**config.mk**
```make
export PLATFORM = asap7
export DESIGN_NAME = spi_rx_channelizer
export DESIGN_NICKNAME = d
export VERILOG_FILES = /design/src/rtl/spi_rx_channelizer.sv
export SDC_FILE = /design/constraint.sdc
export NUM_CORES = 1
export LEC_CHECK = 0
export ABC_AREA = 1
export BUFFER_PORTS_ARGS = -buffer_cell BUFx4_ASAP7_75t_R
export CORE_MARGIN = 1
export CORE_UTILIZATION = 63
export CORNER = TC
export DETAILED_ROUTE_END_ITERATION = 6
export GPL_ROUTABILITY_DRIVEN = 0
export HOLD_SLACK_MARGIN = 8.0
export PLACE_DENSITY = 0.95
export SLEW_MARGIN = 30
export SYNTH_ARGS = -nofsm -noshare
export SYNTH_HDL_FRONTEND = slang
export SYNTH_SLANG_ARGS = --single-unit
```
**constraint.sdc**
```tcl
# times in ps, capacitances in fF
create_clock -name clock_i -period 465 [get_ports clock_i]
set_clock_uncertainty 15 [all_clocks]
set_input_delay 46.5 -clock clock_i [delete_from_list [all_inputs] [get_ports clock_i]]
set_output_delay 46.5 -clock clock_i [all_outputs]
set_load 3 [all_outputs]
```
**src/rtl/spi_rx_channelizer.sv**
```systemverilog
// rtl/spi_rx_channelizer.sv - tags SPI receive frames with channel destinations and buffers them as a stream
// Rounds of N_CHANNELS frames are opened by start; frames are extended, tagged and queued in a small FIFO.
module spi_rx_channelizer #(
  parameter int DATA_WIDTH   = 16,
  parameter int OUTPUT_WIDTH = 32,
  parameter int N_CHANNELS   = 4,
  parameter int DEST_BASE    = 0,
  parameter int FIFO_DEPTH   = 4,
  parameter int TIMEOUT      = 1024
) (
  input  logic                    clock_i,
  input  logic                    reset_i,
  input  logic                    start_i,
  input  logic [DATA_WIDTH-1:0]   in_data_i,
  input  logic                    in_valid_i,
  input  logic                    signed_mode_i,
  output logic [OUTPUT_WIDTH-1:0] out_data_o,
  output logic [7:0]              out_dest_o,
  output logic                    out_valid_o,
  input  logic                    out_ready_i,
  output logic                    round_done_o,
  output logic                    overflow_o,
  output logic                    round_error_o
);

  localparam int CW = (N_CHANNELS > 1) ? $clog2(N_CHANNELS) : 1;
  localparam int TW = (TIMEOUT > 1) ? $clog2(TIMEOUT) : 1;
  localparam int PW = $clog2(FIFO_DEPTH);
  localparam logic [CW-1:0] LAST_CH  = CW'(N_CHANNELS - 1);
  localparam logic [TW-1:0] LAST_TMO = TW'(TIMEOUT - 1);
  localparam logic [7:0]    BASE8    = 8'(DEST_BASE);

  typedef enum logic {IDLE, COLLECT} state_t;

  state_t          state_q;
  logic [CW-1:0]   ch_q;
  logic [TW-1:0]   tmo_q;
  logic            round_done_q;
  logic            round_error_q;
  logic            overflow_q;

  logic [OUTPUT_WIDTH-1:0] data_mem [FIFO_DEPTH];
  logic [7:0]              dest_mem [FIFO_DEPTH];
  logic [PW-1:0]           rd_q, wr_q;
  logic [PW:0]             count_q, count_d;

  logic                    accept, pop, full, wr_en, overflow_d;
  logic [OUTPUT_WIDTH-1:0] ext_data;
  logic [7:0]              ext_dest;

  always_comb begin
    ext_data = '0;
    ext_data[DATA_WIDTH-1:0] = in_data_i;
    for (int i = DATA_WIDTH; i < OUTPUT_WIDTH; i++) begin
      ext_data[i] = signed_mode_i & in_data_i[DATA_WIDTH-1];
    end
  end

  // A frame landing on a restart is dropped, so only start-free frames count as accepted.
  assign accept     = (state_q == COLLECT) && in_valid_i && !start_i;
  assign ext_dest   = BASE8 + 8'(ch_q);
  assign pop        = (count_q != '0) && out_ready_i;
  assign full       = (count_q == (PW+1)'(FIFO_DEPTH));
  assign wr_en      = accept && (!full || pop);
  assign overflow_d = accept && full && !pop;

  always_comb begin
    count_d = count_q;
    if (wr_en && !pop) begin
      count_d = count_q + 1'b1;
    end else if (pop && !wr_en) begin
      count_d = count_q - 1'b1;
    end
  end

  always_ff @(posedge clock_i or posedge reset_i) begin
    if (reset_i) begin
      state_q       <= IDLE;
      ch_q          <= '0;
      tmo_q         <= '0;
      round_done_q  <= 1'b0;
      round_error_q <= 1'b0;
    end else begin
      round_done_q  <= 1'b0;
      round_error_q <= 1'b0;
      case (state_q)
        IDLE: begin
          if (start_i) begin
            state_q <= COLLECT;
            ch_q    <= '0;
            tmo_q   <= '0;
          end else if (in_valid_i) begin
            round_error_q <= 1'b1;
          end
        end
        COLLECT: begin
          if (start_i) begin
            ch_q          <= '0;
            tmo_q         <= '0;
            round_error_q <= 1'b1;
          end else if (in_valid_i) begin
            tmo_q <= '0;
            if (ch_q == LAST_CH) begin
              state_q      <= IDLE;
              ch_q         <= '0;
              round_done_q <= 1'b1;
            end else begin
              ch_q <= ch_q + 1'b1;
            end
          end else if (tmo_q == LAST_TMO) begin
            state_q       <= IDLE;
            ch_q          <= '0;
            tmo_q         <= '0;
            round_error_q <= 1'b1;
          end else begin
            tmo_q <= tmo_q + 1'b1;
          end
        end
        default: state_q <= IDLE;
      endcase
    end
  end

  always_ff @(posedge clock_i or posedge reset_i) begin
    if (reset_i) begin
      rd_q       <= '0;
      wr_q       <= '0;
      count_q    <= '0;
      overflow_q <= 1'b0;
    end else begin
      overflow_q <= overflow_d;
      count_q    <= count_d;
      if (wr_en) begin
        wr_q <= wr_q + 1'b1;
      end
      if (pop) begin
        rd_q <= rd_q + 1'b1;
      end
    end
  end

  always_ff @(posedge clock_i) begin
    if (wr_en) begin
      data_mem[wr_q] <= ext_data;
      dest_mem[wr_q] <= ext_dest;
    end
  end

  // Storage is not reset, so the head entry is masked while the FIFO is empty.
  assign out_valid_o   = (count_q != '0);
  assign out_data_o    = out_valid_o ? data_mem[rd_q] : '0;
  assign out_dest_o    = out_valid_o ? dest_mem[rd_q] : '0;
  assign round_done_o  = round_done_q;
  assign overflow_o    = overflow_q;
  assign round_error_o = round_error_q;

endmodule
```
# Word level (Yosys, flattened, before mapping)
# Memory sizes are Yosys's and may differ from the RTL's.
# Cells that the tools add are included.
# word_totals
regBits	23
ram_bits	136
output_inout_bits	44
wordCells	73
mem_count	2
# memory_table
name	depth	word_bits	rd	rd_ports_with_merged_regs	write_ports	line_no	rtl
data_mem	4	32	1	0	1	42	logic [OUTPUT_WIDTH-1:0] data_mem [FIFO_DEPTH];
dest_mem	4	2	1	0	1	43	logic [7:0] dest_mem [FIFO_DEPTH];
# classes
addsub	6
eq_ne	5
mux	33
bitwise_logic	2
n_reduce_logical	16
# op_table
cell	count
$mux W10	4
$mux W32	1
$pmux W10 S2	1
$mux W1	16
$add A10 B1 Y10 const B	1
$eq A10 B10 Y1 const B	1
$mux W2	5
$logic_and A1 B1 Y1	8
$mux W8	1
$add A2 B1 Y2 const B	3
$mux W3	2
$logic_not A1 Y1	4
$ne A4 B3 Y1 const B	1
$pmux W1 S2	2
$pmux W2 S2	1
$add A3 B1 Y3 const B	1
$eq A3 B3 Y1 const B	1
$reduce_bool A3 Y1	1
$sub A3 B1 Y3 const B	1
$eq A2 B2 Y1 const B	1
$ne A2 B2 Y1 const B	1
$reduce_and A2 Y1	1
$reduce_bool A2 Y1	1
$and A1 B1 Y1	1
2 further kinds	2

# Longest topological paths before layout
# Gate-level depths: netlist of run 1.
# depth
ltp_word	8
mapped_depth	9

# Worst setup path before layout of run 1
# No wires, ideal clock.
# synth_path
kind	register -> output
start	register rd_q[0]
end	output out_data_o[17]
arrival_time_ps	273.2
path_slack_ps	130.3
path_stages_with_launch	7
n_path_buf	2
path_cell_list	DFFASRHQNx1 INVx1 BUFx2 AO21x1 AO21x1 AOI21x1 BUFx2
# synth_via
elab_chain_cells	2
# synth_rtl
element	line_no	rtl
from (decl)	44	logic [PW-1:0] rd_q, wr_q;
from (signal assigned)	137	rd_q <= rd_q + 1'b1;
$mem_v2 Z4 W32	n/a	
$mux W32	151	assign out_data_o = out_valid_o ? data_mem[rd_q] : '0;
to (decl)	17	output logic [OUTPUT_WIDTH-1:0] out_data_o,
# No other way between the ends.

# Worst setup path in the final report of run 1
# layout_path
start	register rd_q[0]
end	output out_data_o[21]
# The elaborated chain is that of the path after synthesis.

==> impl_results.md, run 1 <==
* Run status: completed
* Yosys cell types at 27
* Reg-to-Reg Start: state_q
* Total GRT Usage at 9.66%
* VDD IR-drop max at 9.61 mV
* M4 wire length at approximately 110 um
* M3 WL at between 600 and 700 um
* Setup-failing EPs final at 0
* Area after DPL at 76.6 um2
* CP max FO at 19
* Share of cells above drive strength 1 at between 30% and 40%
* Internal Pwr Total at just over 0.9 mW
* Sw frac at 37.3%
* Max stage delay on crit path at 63 ps
* CTS Buf Count at 9
* Cells after synthesis at about 520
* Max-slew violation count at 0
* Post-CTS repair timing setup buffer count at 0
* NumNets Final at 629
* CTS root buf: BUFx4
* Via/cell ratio at 6.79
* Yosys Warn Count at 1
* Combinational share of power at 54.9%
* MaxCap Viol Count at 0
* Die area at about 160 um2
* Fillers at approximately 500
* Core Area at 112 um2
* Critical path's top delay family: compound AO/OA/AOI/OAI gates
* DR pass1 iterations at 4
* CP Cell Sequence: INVx1 -> AO21x1 -> AO21x1 -> AOI21x1 -> BUFx4
* Crit-path most repeated cell: AO21x1
* Register area share after synthesis at 43.0%
* Worst path required time at 404 ps
* Avg Cell Area, Syn at about 0.14 um2
* Slowest cell on the critical path: DFFASRHQNx1
* I/O pins at between 60 and 70
* RSZ-0062 raised after global routing: no
* Die X at ~13 um
* Fin util at about 72%
* Synthesis-to-finish area growth at 12.5%
* CTS tree: done
* First-pass GRT wire length at 2080 um
* Hold-critical path endpoint: data_mem[2][9]
* FF-to-FF End: data_mem[0][13]
* Number of synthesized register bits at between 90 and 100
* Vias in the first global route at 4627
* Top Layer Used: M5
* Area of the multi-input gates at 34.4 um2
* Longest Clk Path Bufs at 2
* Routed WL at roughly 1200 um
* Pwr/cell area at 17900 nW/um2
* P_sw at ~0.54 mW
* Crit path buffers/inverters at 2
* Clock Latency Late Sink at 66 ps
* Fmax at roughly 2.4 GHz
* Detail Placement HPWL at roughly 850 um
* Seq pwr share at around a third
* Critical Path Sink Type: output port
* Clock power frac at around a tenth
* WL/cell at around 1.8 um
* Worst Tran Pin Value at roughly 190 ps
* Worst Min Path Start: in_data_i[9]
* Largest net degree at the start of global routing at 39
* Leak at approximately 62 nW
* Sequential Area at about 31 um2
* Hold WC Path Type: in -> reg
* Diode count at 0
* DRC Markers at 0
* Die Span Y at between 10 and 15 um
* Power, Total at about 1.4 mW
* 1st-iter DRT viols at about 110
* Initial Util at ~64%
* Antenna Nets Post-Route at 0
* Overflow after GRT at 0
* Cell Area, Synth at around 70 um2
* Place WS at 111 ps
* Final min period at around 420 ps
* Slew Limit Headroom at slightly above 40%
* Buffers on Ports at between 50 and 60
* Worst Path Class, Setup: reg -> out
* H-tree depth at 3
* M2 WL at roughly 440 um
* Clock-pin slew on the worst setup and hold paths at ~28 ps
* Clock sinks at 99
* Design area at ~81 um2
* R2R Setup Slk at approximately 100 ps
* Setup TNS after final layout at 0 ps
* # rows at 39
* Hold path cells at 3
* Via count at between 4000 and 5000
* Path depth of the worst reg2reg path at 5
* Startpoint types: flop
* Worst EP arrival at 359 ps
* Tcrit/Tclk final at around 90%
* PnR worst setup slack at 44.6 ps
* Hold Vio Cnt, Final at 0
layer usage:
metal  global-route usage [%]  up-vias
M1                          -     1834
M2                       20.5     2541
M3                       20.3      259
M4                       2.72       52
M5                       3.70        0
M6                          0        0
M7                          0        -
sequential cells by signal, summed over array words and instances (netlist names):
register       count
tmo_q             10
overflow_o         1
count_q            3
data_mem          68
round_done_o       1
dest_mem           8
state_q            1
ch_q               2
rd_q               2
round_error_o      1
wr_q               2
worst reg2reg max path, stage by stage, from the launching register on:
cell and delay (ps):
DFFASRHQNx1 93, NOR3x2 42, NAND2x2 34, INVx4 21
NAND2x2 77, OA21x2 65
logic make-up after synthesis:
family,share of synthesized area [%]
AO/OA/AOI/OAI,26.8
buffers and inverters,9.13
flip-flops,43.0
AND/OR/NAND/NOR,18.7
XOR/XNOR,2.23
other,0.122
what timing repair did:
item | in CTS | in global routing
resized for setup | 0 | 0
hold buffers | 21 | 14
hold endpoints to repair | 69 | 39
final cells by class:
cell class | instances | area share (%)
tie cells | 29 | 1.57
well taps | 78 | 2.81
flip-flops and latches | 99 | 38.2
inverters | 28 | 1.59
multi-input cells | 341 | 42.5
repair buffers | 99 | 11.2
clock buffers | 11 | 1.64
clock inverters | 5 | 0.505
stage by stage:
| stage | std cells | hold WS (ps) |
|---|---|---|
| after global placement | 639 | 44.9 |
| final | 690 | 11.6 |
| after global routing | 690 | 8.49 |
| after CTS | 676 | 8.29 |
| after floorplan | 549 | 34.5 |
| after detailed placement | 639 | 46.2 |
how the worst max path moves through the flow:
stage / from / endpoint / slack, ps / cells past startpoint
floorplan: rd_q[0] / out_data_o[17] / 130 / 6
global placement: state_q / data_mem[1][15] / 119 / 6
detailed placement: state_q / data_mem[1][15] / 111 / 6
CTS: rd_q[0] / out_data_o[21] / 43 / 5
global route: rd_q[0] / out_data_o[25] / 29 / 5
finish: rd_q[0] / out_data_o[21] / 45 / 5
Yosys cell counts:
cell / number / area [um2]
NAND2x1: 79 / 6.91
OAI21x1: 8 / 0.933
NAND3x1: 3 / 0.481
DFFHQNx1: 76 / 22.2
INVx2: 1 / 0.0583
TIELOx1: 1 / 0.0437
BUFx2: 38 / 2.77
BUFx6f: 5 / 0.729
INVx4: 1 / 0.0875
NOR3x2: 1 / 0.292
AOI21x1: 27 / 3.15
NAND2x2: 16 / 2.33
INVx1: 26 / 1.14
OAI22x1: 1 / 0.146
DFFASRHQNx1: 23 / 8.72
OR3x1: 1 / 0.0875
NOR2x1: 24 / 2.10
AO21x1: 80 / 7.00
OA21x2: 79 / 8.06
AND2x2: 6 / 0.525
XOR2x2: 8 / 1.28
AND3x1: 3 / 0.262
NOR3x1: 3 / 0.481
BUFx12f: 5 / 1.31
TIEHIx1: 1 / 0.0437
XNOR2x2: 2 / 0.321
BUFx4f: 4 / 0.467
power by group through the flow:
stage                     Sequential, mW  Combinational (mW)  Clock, mW
after floorplan                    0.510               0.643          0
after global placement             0.516               0.777          0
after detailed placement           0.519               0.790          0
after CTS                          0.508               0.794      0.144
after global routing               0.514               0.827      0.152
final                              0.508               0.792      0.144
cell usage in the layout (no fill, tap or decap), drive strengths merged:
cell       instances
AND2               6
AND3               3
AO21              80
AOI21             27
BUF              110
DFFASRHQN         23
DFFHQN            76
INV               33
NAND2             95
NAND3              3
NOR2              24
NOR3               4
OA21              79
OAI21              8
OAI22              1
OR3                1
TIEHI             23
TIELO              6
XNOR2              2
XOR2               8
Power figures use the tool's default switching activity.
==> run 2: changes to the inputs <==
--- a/config.mk
+++ b/config.mk
@@ -14,5 +14,5 @@
 export GPL_ROUTABILITY_DRIVEN = 0
 export HOLD_SLACK_MARGIN = 8.0
-export PLACE_DENSITY = 0.95
+export PLACE_DENSITY = 0.87
 export SLEW_MARGIN = 30
 export SYNTH_ARGS = -nofsm -noshare
==> constraint.sdc (replaced) <==
# times in ps, capacitances in fF
create_clock -name clock_i -period 465 [get_ports clock_i]
set_clock_uncertainty 15 [all_clocks]
set_input_delay 93 -clock clock_i [delete_from_list [all_inputs] [get_ports clock_i]]
set_output_delay 93 -clock clock_i [all_outputs]
set_load 3 [all_outputs]
==> run 2 against run 1 <==
Cell count shrank 4.2%; clock power is 19% higher; core utilization shrank 1.2 points; hold slack improved by 24 ps; non-clock buffer count down 29; sequential share of layout area up 0.65 points; register-to-register slack improved by 11 ps; global-route usage shrank 0.36 points; largest power group unchanged.
==> impl_results.md, run 2 (same netlist as run 1, synthesis figures left out) <==
* H-tree depth at 3 (unchanged)
* First-pass GRT wire length at 1980 um (-4.9%)
* Top reg by flops: data_mem
* Startpoint types: flop
* CP Capture Point: out_data_o[30]
* Path depth of the worst reg2reg path at 6 (+1)
* Total GRT Usage at 9.30% (-0.36 points)
* Detail Placement HPWL at 830 um (-2.0%)
* Area of the multi-input gates at 34.4 um2 (unchanged)
* Crit-path most repeated cell: AO21x1
* Worst EP arrival at 337 ps (-21 ps)
* 1st-iter DRT viols at 109 (-3.5%)
* Tcrit/Tclk final at 95.8% (+5.4 points)
* DRC Markers at 0 (unchanged)
* Seq pwr share at 34.9% (-0.3 points)
* Overflow after GRT at 0 (unchanged)
* Leak at 61.7 nW (-0.14%)
* Post-CTS repair timing setup buffer count at 0 (unchanged)
* Largest net degree at the start of global routing at 32 (-18%)
* Top flop regs: data_mem: 68 flops, tmo_q: 10 flops, dest_mem: 8 flops
* Internal Pwr Total at 0.937 mW (+3.5%)
* Worst path required time at 357 ps (-47 ps)
* DR pass1 iterations at 3 (-1)
* CTS tree: done
* CTS root buf: BUFx4
* Routed WL at 1190 um (-2.3%)
* Fin cells at 661 (-4.2%)
* Worst Path Class, Setup: reg -> out
* Via count at 4501 (-3.9%)
* Critical path startpoint: rd_q[1]
* Sw frac at 36.4% (-0.93 points)
* CP Cell Sequence: INVx2 -> AO21x1 -> AO21x1 -> AOI21x1 -> BUFx4
* Max-slew violation count at 0 (unchanged)
* Slew Limit Headroom at 38.8% (-1.6 points)
* Critical path's top delay family: compound AO/OA/AOI/OAI gates
* Clock sinks at 99 (unchanged)
* Placed Cells incl. Taps at 645 (+0.94%)
* Hold-fix buffers at CTS at 0 (-100%)
* Final min period at 445 ps (+25.0 ps)
* Clock Latency Late Sink at 65 ps (about the same)
* Fin util at 71.0% (-1.2 points)
* VDD IR-drop max at 9.41 mV (-2.1%)
* Die area at 161 um2 (unchanged)
* Worst Tran Pin Value at 196 ps (+5.08 ps)
* NumNets Final at 600 (-4.6%)
* Clock power frac at 11.7% (+1.8 points)
* Share of cells above drive strength 1 at 34.5% (-2.9 points)
* Buffers on Ports at 59 (unchanged)
* Slowest cell on the critical path: DFFASRHQNx1
* Combinational share of power at 53.4% (-1.5 points)
* Setup-failing EPs final at 0 (unchanged)
* Power, Total at 1.47 mW (+2.0%)
* WL/cell at 1.80 um (+2.0%)
* MaxCap Viol Count at 0 (unchanged)
* Longest Clk Path Bufs at 2 (unchanged)
* R2R Setup Slk at 116 ps (+11 ps)
* Worst path depth at 5 (unchanged)
* # rows at 39 (unchanged)
* Most frequent cells in the layout: 80 x AO21x1, 79 x NAND2x1, 79 x OA21x2
* I/O pins at 66 (unchanged)
* Hold WC Path Type: in -> reg
* Fillers at 556 (+11%)
* Fmax at 2.24 GHz (-5.6%)
* Setup TNS after final layout at 0 ps (unchanged)
* Post-CTS Resized at 0 (unchanged)
* Initial Util at 64.2% (unchanged)
* Hold Vio Cnt, Final at 0 (unchanged)
* Vias in the first global route at 4287 (-7.3%)
* Clock-pin slew on the worst setup and hold paths at 29 ps (about the same)
* Run status: completed
* Hold Slack at 35.7 ps (+24.1 ps)
* Die X at 12.7 um (unchanged)
* P_sw at 0.536 mW (-0.59%)
* Core Area at 112 um2 (unchanged)
* Max FFs per register at 68 (unchanged)
* Synthesis-to-finish area growth at 10.6%
* Most common cell after layout, fill and taps aside: AO21x1
* Antenna Nets Post-Route at 0 (unchanged)
* Pwr/cell area at 18500 nW/um2 (+3.7%)
* FF-to-FF End: data_mem[2][30]
* Via/cell ratio at 6.81 (+0.27%)
* Crit path buffers/inverters at 2 (unchanged)
* CP max FO at 16 (-3)
* Max stage delay on crit path at 89 ps (+26 ps)
* CTS Buf Count at 9 (unchanged)
* Critical Path Sink Type: output port
* RSZ-0062 raised after global routing: no
* Sequential Area at 30.9 um2 (unchanged)
* Diode count at 0 (unchanged)
* Reg-to-Reg Start: state_q
* Die Span Y at 12.7 um (unchanged)
[run 2: cell types whose count changed in the layout (fill, tap and decap cells not counted), moves of 2 or more]
cell | previous run | this run
BUFx10 | 2 | 0
BUFx2 | 35 | 1
BUFx24 | 0 | 2
BUFx3 | 4 | 8
BUFx6f | 1 | 4
INVx3 | 4 | 2
[run 2: worst register-to-register path, stage delays in order, from the launching register on]
cell and delay (ps):
DFFASRHQNx1 94, NOR3x2 43, NAND2x2 35, INVx4 21, NAND2x2 48, BUFx6f 44
OA21x2 36
[run 2: metrics by stage]
stage | setup slack [ps] | cell area (um2)
after floorplan | 83.8 | 73.1
after global placement | 88.4 | 77.3
after detailed placement | 79.3 | 77.3
after CTS | 4.68 | 79.5
after global routing | 1.81 | 79.5
final | 19.5 | 79.5
[run 2: cell type report]
class	count	area share, %
multi-input combinational	341	43.2
tie	29	1.60
timing repair buffer	70	9.08
inverter	28	1.63
sequential	99	38.8
clock buffer	14	2.60
clock inverter	2	0.183
tap	78	2.86
[run 2: power by group through the flow]
| stage | combinational (mW) | sequential, mW | clock [mW] |
|---|---|---|---|
| final | 0.787 | 0.514 | 0.172 |
| after global placement | 0.778 | 0.523 | 0 |
| after CTS | 0.791 | 0.514 | 0.172 |
| after floorplan | 0.643 | 0.510 | 0 |
| after global routing | 0.819 | 0.521 | 0.180 |
| after detailed placement | 0.789 | 0.524 | 0 |
[run 2: routing by layer]
layer	vias to the layer above	global-route usage, %	wire [um]
M1	1776	-	-
M2	2422	20.4	439
M3	247	19.5	608
M4	56	2.23	103
M5	0	3.24	39
M6	0	0	0
M7	-	0	0
[run 2: worst min-delay path by stage]
stage | depth (start not counted) | start | endpoint
after floorplan | 1 | tmo_q[9] | tmo_q[9]
after global placement | 1 | tmo_q[9] | tmo_q[9]
after detailed placement | 1 | tmo_q[9] | tmo_q[9]
after CTS | 2 | in_valid_i | round_done_o
after global routing | 2 | in_valid_i | round_done_o
final | 2 | in_valid_i | round_done_o
==> run 3: changes to the inputs <==
CORE_MARGIN = 1.2   (was 1)
GPL_ROUTABILITY_DRIVEN = default   (was 0)
==> run 3 against run 2 <==
Power decreased by 1.1%; sequential cell count did not move; register-to-register slack got worse by 2 ps; core utilization shrank 0.12 points; die area rose by 6.4%; clock power fell by 12%; cell area decreased by 0.16%; maximum frequency grew 3.0%; sequential share of layout area grew 0.064 points; via count is 1.1% lower; worst setup slack gained 13 ps.
==> impl_results.md, run 3 (same netlist as run 1, synthesis figures left out) <==
* Pwr/cell area at 18300 nW/um2 (-0.93%)
* DRC Markers at 0 (unchanged)
* Top reg by flops: data_mem
* Initial Util at 64.2% (unchanged)
* MaxCap Viol Count at 0 (unchanged)
* Die X at 13.1 um (+3.2%)
* Detail Placement HPWL at 832 um (+0.19%)
* Share of cells above drive strength 1 at 34.6% (+0.16 points)
* Vias in the first global route at 4305 (+0.42%)
* Die Span Y at 13.1 um (+3.2%)
* Gpl congestion at ~0.52
* Max FFs per register at 68 (unchanged)
* H-tree depth at 3 (unchanged)
* Power, Total at 1.46 mW (-1.1%)
* Total GRT Usage at 8.82% (-0.48 points)
* Worst Tran Pin Value at 195 ps (-0.778 ps)
* Top flop regs: data_mem: 68 flops, tmo_q: 10 flops, dest_mem: 8 flops
* RSZ-0062 raised after global routing: no
* CTS Buf Count at 9 (unchanged)
* Max-slew violation count at 0 (unchanged)
* Setup-failing EPs final at 0 (unchanged)
* Hold WC Path Type: in -> reg
* CTS root buf: BUFx4
* Startpoint types: flop
* Slowest cell on the critical path: DFFASRHQNx1
* Final min period at 432 ps (-13.2 ps)
* Via count at 4453 (-1.1%)
* DR pass1 iterations at 4 (+1)
* Area after DPL at 77.3 um2 (about the same)
* Most frequent cells in the layout: 80 x AO21x1, 79 x NAND2x1, 79 x OA21x2
* Max stage delay on crit path at 85 ps (-4 ps)
* Largest net degree at the start of global routing at 39 (+22%)
* Worst Path Class, Setup: reg -> out
* Worst path required time at 357 ps (about the same)
* # rows at 39 (unchanged)
* Most common cell after layout, fill and taps aside: AO21x1
* Worst EP arrival at 324 ps (-13 ps)
* Die area at 171 um2 (+6.4%)
* Post-CTS Resized at 0 (unchanged)
* Setup TNS after final layout at 0 ps (unchanged)
* Via/cell ratio at 6.71 (-1.5%)
* Slew Limit Headroom at 39.1% (+0.24 points)
* Clock-pin slew on the worst setup and hold paths at 27 ps (-2 ps)
* VDD IR-drop max at 9.95 mV (+5.7%)
* First-pass GRT wire length at 1960 um (-0.66%)
* Antenna Nets Post-Route at 0 (unchanged)
* Clock Latency Late Sink at 65 ps (about the same)
* Crit-path most repeated cell: AO21x1
* CP Cell Sequence: INVx1 -> AO21x1 -> AO21x1 -> AOI21x1 -> BUFx4
* Sequential Area at 30.9 um2 (unchanged)
* Design area at 79.4 um2 (-0.16%)
* Area of the multi-input gates at 34.4 um2 (unchanged)
* Diode count at 0 (unchanged)
* Synthesis-to-finish area growth at 10.4%
* Tcrit/Tclk final at 93.0% (-2.8 points)
* CP max FO at 16 (unchanged)
* Fillers at 540 (-2.9%)
* CTS tree: done
* WL/cell at 1.76 um (-2.2%)
* Core Area at 112 um2 (unchanged)
* Critical Path Sink Type: output port
* Longest Clk Path Bufs at 2 (unchanged)
* Clock sinks at 99 (unchanged)
* Run status: completed
* NumNets Final at 603 (+0.50%)
* Leak at 61.3 nW (-0.76%)
* Overflow after GRT at 0 (unchanged)
* 1st-iter DRT viols at 89 (-18%)
* Buffers on Ports at 59 (unchanged)
* Routed WL at 1170 um (-1.8%)
* Fmax at 2.31 GHz (+3.0%)
* Hold Vio Cnt, Final at 0 (unchanged)
* I/O pins at 66 (unchanged)
## run 3: changes by cell type in the layout (fill, tap and decap cells not counted)
cell and delta:
INVx2 -1, BUFx3 +3, BUFx8 +1, BUFx6f -1, BUFx24 -1, INVx1 +1, BUFx2 +1, INVx3 +1
BUFx4f -1
## run 3: final timing paths
kind / to / startpoint / depth (start not counted) / slack [ps]
setup / recovery: out_data_o[30] / rd_q[0] / 5 / 33
hold / removal: round_done_o / in_valid_i / 2 / 37
setup reg to reg: data_mem[0][2] / state_q / 6 / 114
hold reg to reg: tmo_q[9] / tmo_q[9] / 1 / 46
max in group asynchronous: round_error_o / reset_i / 2 / 336
min in group asynchronous: tmo_q[5] / reset_i / 2 / 65
## run 3: repair_timing
action / 4_1_cts / 5_1_grt
setup buffers: 2 / 0
hold buffers: 0 / 0
setup endpoints to repair: 16 / 0
## run 3: cell type report
type / instances / area share [%]
inverter: 28 / 1.62
multi-input combinational: 341 / 43.3
clock inverter: 3 / 0.275
timing repair buffer: 73 / 9.35
sequential: 99 / 38.9
tap: 78 / 2.87
tie: 29 / 1.60
clock buffer: 13 / 2.11
## run 3: metal layers
layer | part of all wire [%] | GRT usage [%] | wire (um)
M5 | 4.1 | 3.31 | 48
M6 | 0 | 0 | 0
M7 | 0 | 0 | 0
M4 | 8.0 | 2.36 | 94
M3 | 51 | 18.0 | 598
M2 | 37 | 19.5 | 428
## run 3: metrics by stage
step	setup slack (ps)	hold slack (ps)	cells	utilization (%)
after global routing	18.2	32.9	664	70.9
final	32.7	37.2	664	70.9
after global placement	71.0	45.0	646	69.0
after floorplan	83.8	43.6	549	-
after detailed placement	63.7	45.4	646	69.0
after CTS	29.2	35.3	664	70.9
## run 3: worst max-delay path: cells and delay by family, from the launching register on
kind / cells / cell delay [ps]
compound gates: 3 / 99
flops: 1 / 85
buf+inv: 2 / 71
## run 3: power breakdown
part / internal, mW / total (mW) / leakage (nW) / switching, mW
clock network: 0.0703 / 0.151 / 2.40 / 0.0811
logic: 0.428 / 0.795 / 38.0 / 0.367
registers: 0.425 / 0.510 / 20.9 / 0.0852
